## src/rtl/dna_pkg.sv

```systemverilog
// Shared types and constants for the DNA frame transmitter.
package dna_pkg;

  localparam int unsigned DNA_W            = 57;
  localparam int unsigned FRAME_DATA_BYTES = 8;

  localparam logic [7:0] STAT_MATCH    = 8'h01;
  localparam logic [7:0] STAT_MISMATCH = 8'h00;

  typedef enum logic [2:0] {
    IDLE,
    HDR,
    DATA,
    STAT,
    CSUM
  } tx_state_t;

  // Byte idx of a 64-bit word, idx 0 being the most significant byte.
  function automatic logic [7:0] frame_byte(input logic [63:0] w, input logic [2:0] idx);
    logic [63:0] s;
    s = w >> {3'd7 - idx, 3'b000};
    return s[7:0];
  endfunction

endpackage

```

## src/rtl/dna_frame_tx_if.sv

```systemverilog
// Valid/ready byte stream between the DNA frame transmitter and the UART TX.
interface dna_frame_tx_if;
  logic [7:0] tx_data;
  logic       tx_valid;
  logic       tx_ready;

  modport master (output tx_data, output tx_valid, input tx_ready);
  modport slave  (input tx_data, input tx_valid, output tx_ready);
endinterface

```

## src/rtl/dna_edge_det.sv

```systemverilog
// Single-bit rising-edge detector with synchronous active-high reset.
module dna_edge_det (
  input  logic clk,
  input  logic rst,
  input  logic d,
  output logic rise
);

  logic d_q;

  // Delayed copy of the input; cleared by reset so a level held high
  // across reset is seen as a fresh edge.
  always_ff @(posedge clk) begin
    if (rst) d_q <= 1'b0;
    else     d_q <= d;
  end

  assign rise = d & ~d_q;

endmodule

```

## src/rtl/dna_frame_tx.sv

```systemverilog
// Packs the 57-bit device DNA into a byte frame on a valid/ready stream:
// HDR, 8 data bytes MSB-first, [status], checksum.
// Optional feature macro: DNA_CMP_EN (adds EXPECTED_DNA comparison,
// the dna_match port and a status byte before the checksum).
module dna_frame_tx
  import dna_pkg::*;
#(
  parameter logic [7:0] HDR_BYTE = 8'hA5
`ifdef DNA_CMP_EN
  ,
  parameter logic [DNA_W-1:0] EXPECTED_DNA = '0
`endif
) (
  input  logic             sys_clk,
  input  logic             sys_rst,
  input  logic             dna_valid,
  input  logic [DNA_W-1:0] dna_data,
  dna_frame_tx_if.master   tx,
  output logic             busy,
  output logic             frame_done
`ifdef DNA_CMP_EN
  ,
  output logic             dna_match
`endif
);

  tx_state_t   state;
  logic [63:0] dna_q;
  logic [2:0]  idx;
  logic [7:0]  csum;
  logic [7:0]  csum_next;
  logic        trig_edge;

  dna_edge_det u_edge (
    .clk  (sys_clk),
    .rst  (sys_rst),
    .d    (dna_valid),
    .rise (trig_edge)
  );

  // Running checksum including the byte currently being accepted.
  assign csum_next = csum + tx.tx_data;

  // Frame sequencer: byte mux, checksum accumulation and handshake outputs.
  always_ff @(posedge sys_clk) begin
    if (sys_rst) begin
      state       <= IDLE;
      dna_q       <= '0;
      idx         <= '0;
      csum        <= '0;
      tx.tx_data  <= '0;
      tx.tx_valid <= 1'b0;
      busy        <= 1'b0;
      frame_done  <= 1'b0;
`ifdef DNA_CMP_EN
      dna_match   <= 1'b0;
`endif
    end else begin
      frame_done <= 1'b0;
      case (state)
        IDLE: begin
          if (trig_edge) begin
            dna_q       <= {{(64 - DNA_W){1'b0}}, dna_data};
            csum        <= '0;
            idx         <= '0;
            tx.tx_data  <= HDR_BYTE;
            tx.tx_valid <= 1'b1;
            busy        <= 1'b1;
            state       <= HDR;
`ifdef DNA_CMP_EN
            dna_match   <= (dna_data == EXPECTED_DNA);
`endif
          end
        end
        HDR: begin
          if (tx.tx_ready) begin
            tx.tx_data <= frame_byte(dna_q, 3'd0);
            idx        <= '0;
            state      <= DATA;
          end
        end
        DATA: begin
          if (tx.tx_ready) begin
            csum <= csum_next;
            if (idx == 3'(FRAME_DATA_BYTES - 1)) begin
`ifdef DNA_CMP_EN
              tx.tx_data <= dna_match ? STAT_MATCH : STAT_MISMATCH;
              state      <= STAT;
`else
              tx.tx_data <= csum_next;
              state      <= CSUM;
`endif
            end else begin
              idx        <= idx + 3'd1;
              tx.tx_data <= frame_byte(dna_q, idx + 3'd1);
            end
          end
        end
        STAT: begin
          if (tx.tx_ready) begin
            csum       <= csum_next;
            tx.tx_data <= csum_next;
            state      <= CSUM;
          end
        end
        CSUM: begin
          if (tx.tx_ready) begin
            tx.tx_valid <= 1'b0;
            busy        <= 1'b0;
            frame_done  <= 1'b1;
            state       <= IDLE;
          end
        end
        default: begin
          tx.tx_valid <= 1'b0;
          busy        <= 1'b0;
          state       <= IDLE;
        end
      endcase
    end
  end

endmodule

```

## src/flat_wrapper.sv

```systemverilog
// flat-port wrapper written by rule: the top's interface ports become plain ports
module dna_frame_tx_flat import dna_pkg::*;
#(
  parameter logic [7:0] HDR_BYTE = 8'hA5

)
  (sys_clk, sys_rst, dna_valid, dna_data, busy, frame_done, tx_tx_data, tx_tx_valid, tx_tx_ready);
  dna_frame_tx_if tx_i ();
  input  logic sys_clk;
  input  logic sys_rst;
  input  logic dna_valid;
  input  logic [DNA_W-1:0] dna_data;
  output logic busy;
  output logic frame_done;
  output wire logic [$bits(tx_i.tx_data)-1:0] tx_tx_data;
  output wire logic [$bits(tx_i.tx_valid)-1:0] tx_tx_valid;
  input wire logic [$bits(tx_i.tx_ready)-1:0] tx_tx_ready;
  assign tx_tx_data = tx_i.tx_data;
  assign tx_tx_valid = tx_i.tx_valid;
  assign tx_i.tx_ready = tx_tx_ready;
  dna_frame_tx #(.HDR_BYTE(HDR_BYTE)) u_core (.sys_clk(sys_clk), .sys_rst(sys_rst), .dna_valid(dna_valid), .dna_data(dna_data), .tx(tx_i), .busy(busy), .frame_done(frame_done));
endmodule
```

## config.mk

```make
export PLATFORM = ihp-sg13g2
export DESIGN_NAME = dna_frame_tx_flat
export DESIGN_NICKNAME = d
export VERILOG_FILES = /design/src/rtl/dna_pkg.sv /design/src/rtl/dna_frame_tx_if.sv /design/src/rtl/dna_edge_det.sv /design/src/rtl/dna_frame_tx.sv /design/src/flat_wrapper.sv
export SDC_FILE = /design/constraint.sdc
export NUM_CORES = 1
export LEC_CHECK = 0
export BUFFER_PORTS_ARGS = -buffer_cell sg13g2_buf_2
export CORE_MARGIN = 25
export CORE_UTILIZATION = 30
export DETAILED_ROUTE_END_ITERATION = 8
export SLEW_MARGIN = 10
export SYNTH_ARGS = -nofsm -noshare
export SYNTH_HDL_FRONTEND = slang
export SYNTH_SLANG_ARGS = --single-unit
```

## constraint.sdc

```tcl
create_clock -name sys_clk -period 1.6 [get_ports sys_clk]
set_input_delay 0.16 -clock sys_clk [delete_from_list [all_inputs] [get_ports sys_clk]]
set_output_delay 0.16 -clock sys_clk [all_outputs]
set_load 0.02 [all_outputs]
```

=== Yosys cells after proc, flatten, opt, wreduce, memory -nomap -nowiden ===
Index checks and enable logic that the tools add are counted.

* Output and inout bits: 11
* Register bits: 82
* Word-level logic and storage cells: 65
* Input port bits: 61

* Shift operators: 1
* Reductions and logical operators: 13
* Equal/unequal tests: 13
* Mux-type cells: 23
* Bitwise gates (word level): 4
* $add $sub $neg: 3

{| class="wikitable"
|+ Operator list
! cell !! number
|-
| $shr A57 B6 Y8 || 1
|-
| $mux W8 || 6
|-
| $pmux W8 S4 || 1
|-
| $mux W3 || 9
|-
| $pmux W8 S2 || 1
|-
| $pmux W3 S5 || 1
|-
| $ne A2 B2 Y1 const B || 5
|-
| $reduce_and A5 Y1 || 2
|-
| $pmux W3 S3 || 1
|-
| $add A8 B8 Y8 || 1
|-
| $eq A3 B2 Y1 const B || 2
|-
| $eq A3 B3 Y1 const B || 2
|-
| $ne A2 B1 Y1 const B || 3
|-
| $reduce_and A3 Y1 || 2
|-
| $reduce_and A6 Y1 || 1
|-
| $reduce_bool A4 Y1 || 1
|-
| $reduce_or A2 Y1 || 2
|-
| $add A3 B1 Y3 const B || 1
|-
| $eq A3 B1 Y1 const B || 1
|-
| $logic_not A3 Y1 || 1
|-
| $mux W1 || 3
|-
| $not A1 Y1 || 3
|-
| $pmux W1 S3 || 1
|-
| $reduce_bool A3 Y1 || 1
|-
| 5 further kinds || 5
|}

=== Logic depth before layout (Yosys ltp) ===
Gate-level depths: netlist of run 1.

* Word-level depth: 6
* Gate-level depth with buffers: 9
* Depth with buffers taken out: 7

=== Cells and area by module ===
Synthesis of run 1 repeated with hierarchy kept, for this count alone.

* Cell total of the unflattened synthesis: 537
* Area total of the unflattened synthesis: 8,353.0 um2

{| class="wikitable"
|+ By module, submodules not included
! module !! cells each !! times used !! area an instance (um2) !! seq. area each (um2)
|-
| dna_frame_tx || 533 || 1 || 8,271.4 || 3,968.1
|-
| dna_edge_det || 4 || 1 || 81.6 || 49.0
|}

=== Worst setup path after synthesis of run 1 ===
Ideal clock, no wire load.

* Path kind: reg-to-reg
* Start: register, netlist name u_core.tx.tx_data[0]
* End: register u_core.csum[5]
* Arrival: 1,161 ps
* Cell stages (with the launch flop): 9
* Data required time: 1,483 ps
* Clock period less this slack: 1,278 ps
* Path slack: 322 ps
* Path through: dfrbpq_1 > buf_8 > a22oi_1 > or3_2 > nand3_1 > nand3_1 > xnor2_1 > nor4_1 > a21o_1

* Word-level cells in the longest chain between the ends: 3

{| class="wikitable"
|+ RTL lines
! what !! line !! text
|-
| $add A8 B8 Y8 || dna_frame_tx.sv:42 || <nowiki>assign csum_next = csum + tx.tx_data;</nowiki>
|-
| $mux W8 || dna_frame_tx.sv:83, dna_frame_tx.sv:100 ||
|-
| $pmux W8 S2 || dna_frame_tx.sv:60 || <nowiki>case (state)</nowiki>
|-
| to (signal assigned) || dna_frame_tx.sv:84 || <nowiki>csum <= csum_next;</nowiki>
|-
| to (signal assigned) || dna_frame_tx.sv:101 || <nowiki>csum <= csum_next;</nowiki>
|-
| to (decl) || dna_frame_tx.sv:30 || <nowiki>logic [7:0] csum;</nowiki>
|}

No other way between the ends. The select of a mux whose other input is x is not followed.
A chain may end at the register's enable or synchronous reset.

=== Worst setup path after layout of run 1 ===
* Start: register, netlist name u_core.tx.tx_data[0]
* End: register u_core.csum[5]

* Word-level cells in the longest chain between the ends: 3

{| class="wikitable"
|+ RTL lines
! what !! line
|-
| $add A8 B8 Y8 || dna_frame_tx.sv:42
|-
| $mux W8 || dna_frame_tx.sv:83, dna_frame_tx.sv:100
|-
| $pmux W8 S2 || dna_frame_tx.sv:60
|}

No other way between the ends. The select of a mux whose other input is x is not followed.

==> metrics.cfg, run 1 <==
[outcome]
status = finished, violations left
failed_checks = max-fanout violations

[logic_synthesis]
synth.ff_latch_count = 82
synthesis.instances = 540
syn-mean-instance-area_um2 = 15.5
main_area_contributors_after_synthesis = dfrbpq_1, nand2_1, a21oi_1
sequential_cell_area_fraction_in_the_yosys_report_pct = 48.0
ys.flop_type = dfrbpq_1
synthesis.area_mm2 = 0.00836
synth_unique_cells = 37
synthesis.yosys.warnings = 1
synth_most_common_cell = nand2_1
synth.top_cells.by_count = nand2_1, a21oi_1, dfrbpq_1
synth.largest_area_cell = dfrbpq_1
netlist.area_leader.share_pct = 48.0

[critical_path]
worstPathCellList = a22oi_1, or4_1, nand3_1, nand3_1, xnor2_1, a21o_1, a21o_1
critPathMaxStageDelay_ns = 0.25
rrSetupSlack_ns = 0.23
cp-start-kind = flip-flop
critical_path.endpoint_type = flip-flop
cp_slowest_cell = dfrbpq_1
crit_type = reg2reg
reg2reg_depth = 7
cp_data_arrival_time_ns = 1.55
critical_path_peak_fanout = 7
crit_required_ns = 1.78

[global_route]
first_pass_grt_wire_length_mm = 27.7
via_count_of_the_first_global_routing_pass = 4200
grt_antenna_before_repair = 0
grt_usage_pct = 5.15
gr-total-overflow = 0
grt_start_max_net_pins = 17

[pwr]
maximum_vdd_drop_mv = 6.03
p_leak_uw = 1.08
power.share.clock_pct = 39.2
seqPwrFrac_pct = 52.9
power_switching_uw = 1000
internal_power_uw = 4620
portion_of_total_power_attributed_to_combinational_logic_pct = 7.9
power-per-cell-area_mw_per_mm2 = 539
power.share.switching_pct = 17.8
post-layout-total-power_uw = 5630

[sta]
worst_slew_pin_slew_ns = 0.281
grt_setup_unrepaired = no
achievable-frequency_mhz = 729
finalWorstPathRequiredPeriod_ns = 1.37
setup-tns-final_ns = 0
clock-skew-final_ns = 0.00434
final.period_utilization_pct = 85.8
maxSlewViolCount = 0
fanout_violations = 1
finalSetupViolations = 0
finalHoldViolCount = 0
worst_slew_margin_rel_pct = 88.8
post-route-worst-setup-slack_ns = 0.228

[clocking]
cts_max_level = 4
numCtsBuffers = 17
insertion_delay_ns = 0.30
clockRootBuffer = buf_8
tritoncts_clock_tree = done
number_of_clock_sinks = 82
cts_max_path_buffers = 2
ctsResizeCount = 0
cts.reportedPaths.clkPinSlew_ns = 0.03

[drt]
final_antenna_net_count = 0
vias = 3985
detailedRoute.firstIterationViolations = 216
viasPerCell = 5.44
detail_route.first_pass.iterations = 4
wirelength_mm = 17.9
drt_drc_violations_left = 0
drt-wirelength-per-cell_um = 24.4

[placed_design]
port-buffer-count = 71
routabilityCongestion = 0.502
post-place-ws_ns = 0.268
detailed_place_hpwl_mm = 14.5

[floorplan]
io_pins = 72
core-area_mm2 = 0.0270
die-height_um = 217
floorplan.die_area_mm2 = 0.0471
initial_core_utilization_pct = 31.0
well_tap_count = 0
fp.dieW_um = 217
std_cell_rows = 43

[flow_run]
cap_viol_max_count = 0

[finish]
flow.area_growth_from_synthesis_pct = 24.8
antenna_cells_inserted = 0
final_net_count = 782
fill_cell_instance_count_of_the_final_layout = 1743
drive_above_1_share_pct = 13.9

[hold_path]
hold-path-cell-count = 2
min_path_type = in2reg

## placed cells by master, fill, tap and decap left out, types with 3 or more instances in the layout
| master | count |
|---|---|
| buf_2 | 76 |
| mux2_1 | 10 |
| xnor2_1 | 7 |
| a21oi_1 | 82 |
| a22oi_1 | 12 |
| buf_16 | 16 |
| nor2_1 | 29 |
| nand2_1 | 137 |
| a21o_1 | 12 |
| nand3b_1 | 3 |
| inv_1 | 26 |
| a221oi_1 | 4 |
| nand4_1 | 4 |
| nand3_1 | 16 |
| tiehi | 82 |
| buf_1 | 48 |
| nor4_1 | 4 |
| nand2b_1 | 12 |
| xor2_1 | 4 |
| dfrbpq_1 | 82 |
| nor3_1 | 12 |
| o21ai_1 | 18 |
| mux4_1 | 8 |
| or2_1 | 3 |
| nor2b_1 | 10 |
## power groups by stage
stage,Sequential [uW],Combinational (uW),Clock (uW)
after global placement,3000,442,0
after floorplan,2980,288,0
after detailed placement,3000,445,0
after CTS,2980,448,2240
after global routing,2980,506,2320
final,2970,447,2210
## flip-flops by register name (all words and copies together), names as in the netlist
name and flops:
u_core.u_edge.d_q 1, u_core.frame_done 1, u_core.dna_q 57, u_core.csum 8, u_core.state 3, u_core.idx 3, u_core.tx.tx_valid 1, u_core.tx.tx_data 8
## path summary, 6_finish.rpt
kind | startpoint | to
setup / recovery | u_core.tx.tx_data[0] | u_core.csum[5]
setup reg to reg | u_core.tx.tx_data[0] | u_core.csum[5]
hold reg to reg | u_core.dna_q[20] | u_core.dna_q[20]
hold / removal | dna_valid | u_core.u_edge.d_q
## routing by layer
metal,up-vias,global-route usage [%],wire [um]
Metal1,2204,-,-
Metal2,1694,12.6,9410
Metal3,87,8.42,8010
Metal4,0,0.0368,456
Metal5,-,0,0
## timing repair
item | 4_1_cts | 5_1_grt
endpoints found under the hold margin | 0 | 1
hold buffers | 0 | 1
setup buffers | 0 | 0
setup endpoints to repair | 0 | 0
## cells by family after synthesis
family | Yosys count | synth area share [%]
AO/OA/AOI/OAI | 128 | 14.9
XOR/XNOR | 11 | 1.91
buffers and inverters | 56 | 5.49
flip-flops | 82 | 48.0
multiplexers | 18 | 5.82
other | 1 | 0.0868
AND/OR/NAND/NOR | 244 | 23.7
## critical path, delay by kind of cell (launching register included)
kind | cells | cell delay, ns
flip-flops | 1 | 0.25
AND/OR/NAND/NOR | 3 | 0.42
AO/OA/AOI/OAI | 3 | 0.40
XOR/XNOR | 1 | 0.19
## layout make-up
type	instances	area [um^2]	share of cell area (%)
clock inverters	14	76.2	0.730
multi-input cells	401	3880	37.2
tie cells	82	595	5.70
inverters	12	65.3	0.626
clock buffers	17	749	7.18
flip-flops and latches	82	4020	38.5
repair buffers	125	1050	10.1
## metrics by stage
| stage | area (um^2) | hold slack, ns | util (%) | std cells |
|---|---|---|---|---|
| global route | 10400 | 0.000877 | 38.7 | 733 |
| detailed placement | 9590 | 0.292 | 35.5 | 701 |
| CTS | 10400 | 0.00705 | 38.6 | 732 |
| finish | 10400 | 0.0251 | 38.7 | 733 |
| global placement | 9590 | 0.287 | 35.5 | 701 |
| floorplan | 8950 | 0.250 | - | 621 |
(Power assumes the default switching activity.)
==> inputs of run 2 (changes only) <==
--- a/config.mk
+++ b/config.mk
@@ -9,6 +9,7 @@
 export CORE_MARGIN = 25
 export CORE_UTILIZATION = 30
 export DETAILED_ROUTE_END_ITERATION = 8
+export PLACE_DENSITY_LB_ADDON = 0.05
 export SLEW_MARGIN = 10
 export SYNTH_ARGS = -nofsm -noshare
 export SYNTH_HDL_FRONTEND = slang
==> metrics.cfg, run 2 (synthesized netlist as in run 1, its figures left out) <==
[sta]
fanout_violations = 1
worst_slew_margin_rel_pct = 90.0
grt_setup_unrepaired = no
achievable-frequency_mhz = 729
finalSetupViolations = 0
finalHoldViolCount = 0
setup-tns-final_ns = 0
final.period_utilization_pct = 85.8
maxSlewViolCount = 0
worst_slew_pin_slew_ns = 0.251
finalWorstPathRequiredPeriod_ns = 1.37
clock-skew-final_ns = 0.0101

[hold_path]
worstHoldEndpoint = u_core.dna_q[55]
min_path_type = in2reg
holdCritStartpoint = dna_data[55]
hold-path-cell-count = 3

[clocking]
numCtsBuffers = 17
cts.reportedPaths.clkPinSlew_ns = 0.03
clockRootBuffer = buf_8
ctsResizeCount = 0
insertion_delay_ns = 0.30
number_of_clock_sinks = 82
cts_max_path_buffers = 2
tritoncts_clock_tree = done
cts_max_level = 4
post-cts-setup-buffers = 0

[global_route]
via_count_of_the_first_global_routing_pass = 4335
grt_use_metal3_pct = 9.21
gr-total-overflow = 0
grt_busiest_layer = Metal2
first_pass_grt_wire_length_mm = 29.4
grt_antenna_before_repair = 0
grt_usage_pct = 5.60
gr-usage-metal2_pct = 13.5
grt.metal4_usage_pct = 0.184
grt_start_max_net_pins = 17

[placed_design]
postPlaceCellArea_mm2 = 0.00961
port-buffer-count = 71
detailed_place_hpwl_mm = 15.6
routabilityCongestion = 0.503

[pwr]
maximum_vdd_drop_mv = 16.9
power-per-cell-area_mw_per_mm2 = 541
p_leak_uw = 1.07

[drt]
metal4RoutedLength_um = 333
final_antenna_net_count = 0
drt_drc_violations_left = 0
post_route_metal2_wirelength_mm = 10.3
wirelength_mm = 19.3
detailedRoute.firstIterationViolations = 196
vias = 4010
viasPerCell = 5.49
metal3WireLength_mm = 8.69
detail_route.first_pass.iterations = 4
drt-wirelength-per-cell_um = 26.4

[critical_path]
reg2reg_depth = 7
crit_type = reg2reg
rrSetupSlack_ns = 0.23
critical_path_peak_fanout = 7
critPathMaxStageDelay_ns = 0.24
reg2reg_from = u_core.tx.tx_data[0]
cp-start-kind = flip-flop
cp_data_arrival_time_ns = 1.56
cp_slowest_cell = dfrbpq_1
cp_common_cell = nand3_1
critical_path.reg2reg.endpoint = u_core.csum[5]
critical_path.endpoint_type = flip-flop
worstPathCellList = a22oi_1, or4_1, nand3_1, nand3_1, xnor2_1, nor4_1, a21o_1
crit_required_ns = 1.78

[finish]
mostFrequentLayoutCell = nand2_1
fill_cell_instance_count_of_the_final_layout = 1784
layout_top_registers = u_core.dna_q: 57 flops, u_core.csum: 8 flops, u_core.tx.tx_data: 8 flops
layout.cells.most_common_list = nand2_1, a21oi_1, dfrbpq_1, tiehi, buf_2
flow.area_growth_from_synthesis_pct = 25.2
final_net_count = 780
final-seq-area_mm2 = 0.00402
register_name_with_the_most_flops = u_core.dna_q
drive_above_1_share_pct = 14.9
antenna_cells_inserted = 0
multi_input_area_mm2 = 0.00388
flip_flop_count_of_the_largest_register_after_layout = 57
final_area_mm2 = 0.0105

[floorplan]
fp.dieW_um = 217
core-area_mm2 = 0.0270
initial_core_utilization_pct = 31.0
io_pins = 72
std_cell_rows = 43
die-height_um = 217
well_tap_count = 0
floorplan.die_area_mm2 = 0.0471

[outcome]
status = finished, violations left
failed_checks = max-fanout violations

[flow_run]
cap_viol_max_count = 0

## run 2: cell count changes in the layout (fill, tap and decap cells not counted)
cell           before  now
dlygate4sd3_1       1    2
buf_8               1    2
buf_2              76   80
buf_1              48   38
buf_4               0    2
## run 2: metal layers
metal   share of wire [%]  up-vias
Metal1                  -     2195
Metal2                 53     1766
Metal3                 45       49
Metal4                1.7        0
Metal5                  0        -
## run 2: through the flow
step	setup slack [ns]	utilization, %	hold slack (ns)	total power, uW	cells
final	0.228	38.8	0.0311	5660	731
after global routing	0.0928	38.8	0.00424	5890	731
after CTS	0.217	38.7	0.00802	5730	730
after detailed placement	0.271	35.6	0.290	3460	698
after global placement	0.296	35.6	0.289	3460	698
after floorplan	0.322	-	0.250	3270	621
## run 2: how the worst max path moves through the flow
stage	slack, ns	from	to	cells after the start
4_1_cts	0.22	u_core.tx.tx_data[0]	u_core.csum[5]	7
2_1_floorplan	0.32	u_core.tx.tx_data[0]	u_core.csum[5]	8
3_5_place_dp	0.27	u_core.tx.tx_data[0]	u_core.csum[5]	7
3_3_place_gp	0.30	u_core.tx.tx_data[0]	u_core.csum[4]	7
6_report	0.23	u_core.tx.tx_data[0]	u_core.csum[5]	7
5_1_grt	0.09	u_core.tx.tx_data[0]	u_core.csum[5]	7
## run 2: timing repair
item / 4_1_cts / 5_1_grt
setup endpoints to repair: 0 / 0
hold buffers: 1 / 1
hold endpoints to repair: 1 / 1
## run 2: power by group
| part | total (uW) | switching [uW] | internal [uW] |
|---|---|---|---|
| clock | 2230 | 707 | 1520 |
| combinational | 454 | 264 | 190 |
| sequential | 2980 | 57.6 | 2920 |
| total | 5660 | 1030 | 4630 |
## run 2: layout make-up
cell class	instances	share of cell area [%]
multi-input cells	401	37.1
inverters	12	0.624
repair buffers	123	10.4
clock inverters	14	0.728
tie cells	82	5.68
clock buffers	17	7.16
flip-flops and latches	82	38.4
## run 2: worst max-delay path: cells and delay by family, from the launching register on
kind                      cells  cell delay (ns)
DFF                           1             0.24
AOI/OAI and AO/OA             2             0.25
and+or+nand+nor               4             0.58
xor gates and xnor gates      1             0.17
==> inputs of run 3 (changes only) <==
--- a/config.mk
+++ b/config.mk
@@ -5,6 +5,7 @@
 export SDC_FILE = /design/constraint.sdc
 export NUM_CORES = 1
 export LEC_CHECK = 0
+export ABC_AREA = 1
 export BUFFER_PORTS_ARGS = -buffer_cell sg13g2_buf_2
 export CORE_MARGIN = 25
 export CORE_UTILIZATION = 30
==> metrics.cfg, run 3 <==
[drt]
wirelength_mm = 17.6
final_antenna_net_count = 0
detailedRoute.firstIterationViolations = 133
detail_route.first_pass.iterations = 4
viasPerCell = 5.22
vias = 3719
drt-wirelength-per-cell_um = 24.7
drt_drc_violations_left = 0

[placed_design]
post-place-ws_ns = 0.274
detailed_place_hpwl_mm = 14.4
routabilityCongestion = 0.508
port-buffer-count = 71

[clocking]
ctsResizeCount = 0
number_of_clock_sinks = 82
post-cts-setup-buffers = 0
cts_max_path_buffers = 2
cts.reportedPaths.clkPinSlew_ns = 0.03
cts_max_level = 4
numCtsBuffers = 17
clockRootBuffer = buf_8
tritoncts_clock_tree = done
insertion_delay_ns = 0.30

[logic_synthesis]
main_area_contributors_after_synthesis = dfrbpq_1, a21oi_1, o21ai_1
synth_unique_cells = 29
ys.flop_type = dfrbpq_1
synthesis.instances = 515
syn-mean-instance-area_um2 = 15.2
synth.ff_latch_count = 82
netlist.area_leader.share_pct = 51.4
sequential_cell_area_fraction_in_the_yosys_report_pct = 51.4
synthesis.area_mm2 = 0.00781
synthesis.yosys.warnings = 1
synth.top_cells.by_count = dfrbpq_1, a21oi_1, o21ai_1
synth.largest_area_cell = dfrbpq_1
synth_most_common_cell = dfrbpq_1

[pwr]
p_leak_uw = 1.01
maximum_vdd_drop_mv = 7.95
power-per-cell-area_mw_per_mm2 = 743

[floorplan]
fp.dieW_um = 211
io_pins = 72
well_tap_count = 0
die-height_um = 211
std_cell_rows = 42
floorplan.die_area_mm2 = 0.0447
core-area_mm2 = 0.0255
initial_core_utilization_pct = 30.6

[sta]
fanout_violations = 1
maxSlewViolCount = 0
post-route-worst-setup-slack_ns = 0.281
achievable-frequency_mhz = 758
grt_setup_unrepaired = no
finalHoldViolCount = 0
setup-tns-final_ns = 0
finalSetupViolations = 0
clock-skew-final_ns = 0.00225
finalWorstPathRequiredPeriod_ns = 1.32
final.period_utilization_pct = 82.4
worst_slew_pin_slew_ns = 0.343
worst_slew_margin_rel_pct = 86.3

[global_route]
grt_antenna_before_repair = 0
grt_use_metal3_pct = 9.33
grt_usage_pct = 5.50
first_pass_grt_wire_length_mm = 27.3
grt.metal4_usage_pct = 0.205
gr-total-overflow = 0
gr-usage-metal2_pct = 12.8
grt_start_max_net_pins = 17
grt_busiest_layer = Metal2
via_count_of_the_first_global_routing_pass = 4067

[finish]
flow.area_growth_from_synthesis_pct = 27.6
flip_flop_count_of_the_largest_register_after_layout = 57
layout.cells.most_common_list = inv_1, dfrbpq_1, tiehi
drive_above_1_share_pct = 19.4
register_name_with_the_most_flops = u_core.dna_q
layout_top_registers = u_core.dna_q: 57 flops, u_core.csum: 8 flops, u_core.tx.tx_data: 8 flops
mostFrequentLayoutCell = inv_1
fill_cell_instance_count_of_the_final_layout = 1671
postLayoutCoreUtil_pct = 39.0
antenna_cells_inserted = 0
final_net_count = 762

[hold_path]
min_path_type = in2reg

[critical_path]
cp-start-kind = flip-flop
critPathMaxStageDelay_ns = 0.24
crit_required_ns = 1.78
path_buf_inv = 3
critical_path_peak_fanout = 8
worstPathCellList = nor3_2, inv_1, nor2_2, nor2_2, o21ai_1, inv_2, o21ai_1, buf_1, nand2_1, a21oi_2
cp_slowest_cell = dfrbpq_1
timing.critical_path.max_delay_family = simple AND/OR/NAND/NOR gates
crit_type = reg2reg
critical_path.endpoint_type = flip-flop
cp_data_arrival_time_ns = 1.50

[outcome]
status = finished, violations left
failed_checks = max-fanout violations

[flow_run]
cap_viol_max_count = 0

==> run 3: changes by cell type after synthesis, moves of 8 or more <==
cell / previous run / this run
a21o_1: 12 / 0
inv_2: 0 / 8
nand2b_1: 12 / 3
nand2_1: 137 / 47
nor3_1: 12 / 3
nor2_2: 1 / 13
inv_1: 12 / 74
mux2_1: 10 / 0
mux4_1: 8 / 0
nor2_1: 29 / 18
nand2_2: 2 / 13
buf_2: 12 / 1
o21ai_1: 18 / 80
==> run 3: timing repair <==
action                     in CTS  in global routing
setup endpoints to repair       0                  0
hold endpoints to repair        1                  0
hold buffers                    1                  0
==> run 3: path summary, 6_finish.rpt <==
check / slack [ns] / from / end / depth (start not counted)
max reg2reg: 0.28 / u_core.state[0] / u_core.csum[7] / 10
min: 0.06 / tx_tx_ready / u_core.frame_done / 2
min reg2reg: 0.29 / u_core.dna_q[46] / u_core.dna_q[46] / 2
max: 0.28 / u_core.state[0] / u_core.csum[7] / 10
==> run 3: cell families after synthesis <==
group                     count (synthesis)  share of synthesized area [%]
buffers and inverters                   114                           10.1
and+or+nand+nor                         117                           13.1
other                                     1                         0.0929
DFF                                      82                           51.4
AOI/OAI and AO/OA                       188                           22.9
xor gates and xnor gates                 13                           2.42
==> run 3: area by class of cell <==
| type | count | area (um^2) | share of cell area (%) |
|---|---|---|---|
| sequential | 82 | 4020 | 40.3 |
| multi-input combinational | 318 | 3000 | 30.1 |
| clock buffer | 17 | 749 | 7.52 |
| tie | 82 | 595 | 5.97 |
| clock inverter | 14 | 76.2 | 0.765 |
| inverter | 83 | 472 | 4.74 |
| timing repair buffer | 117 | 1050 | 10.6 |
==> run 3: routing by layer <==
| metal | share of wire (%) | wire [um] |
|---|---|---|
| Metal2 | 51 | 8940 |
| Metal5 | 0 | 0 |
| Metal4 | 2.3 | 404 |
| Metal3 | 47 | 8260 |
==> run 3: stage by stage <==
step	cells	cell area, um^2	hold WS (ns)	total power [uW]
after floorplan	596	8400	0.252	4700
after global placement	681	9120	0.278	5240
after detailed placement	681	9120	0.279	5240
after CTS	713	9960	0.0402	7520
after global routing	713	9960	0.0451	7820
final	713	9960	0.0579	7410
==> run 3: report_power, final <==
group / switching (uW) / internal, uW / total (uW)
Combinational: 995 / 571 / 1570
Sequential: 215 / 3400 / 3620
Clock: 698 / 1520 / 2220
Total: 1910 / 5500 / 7410
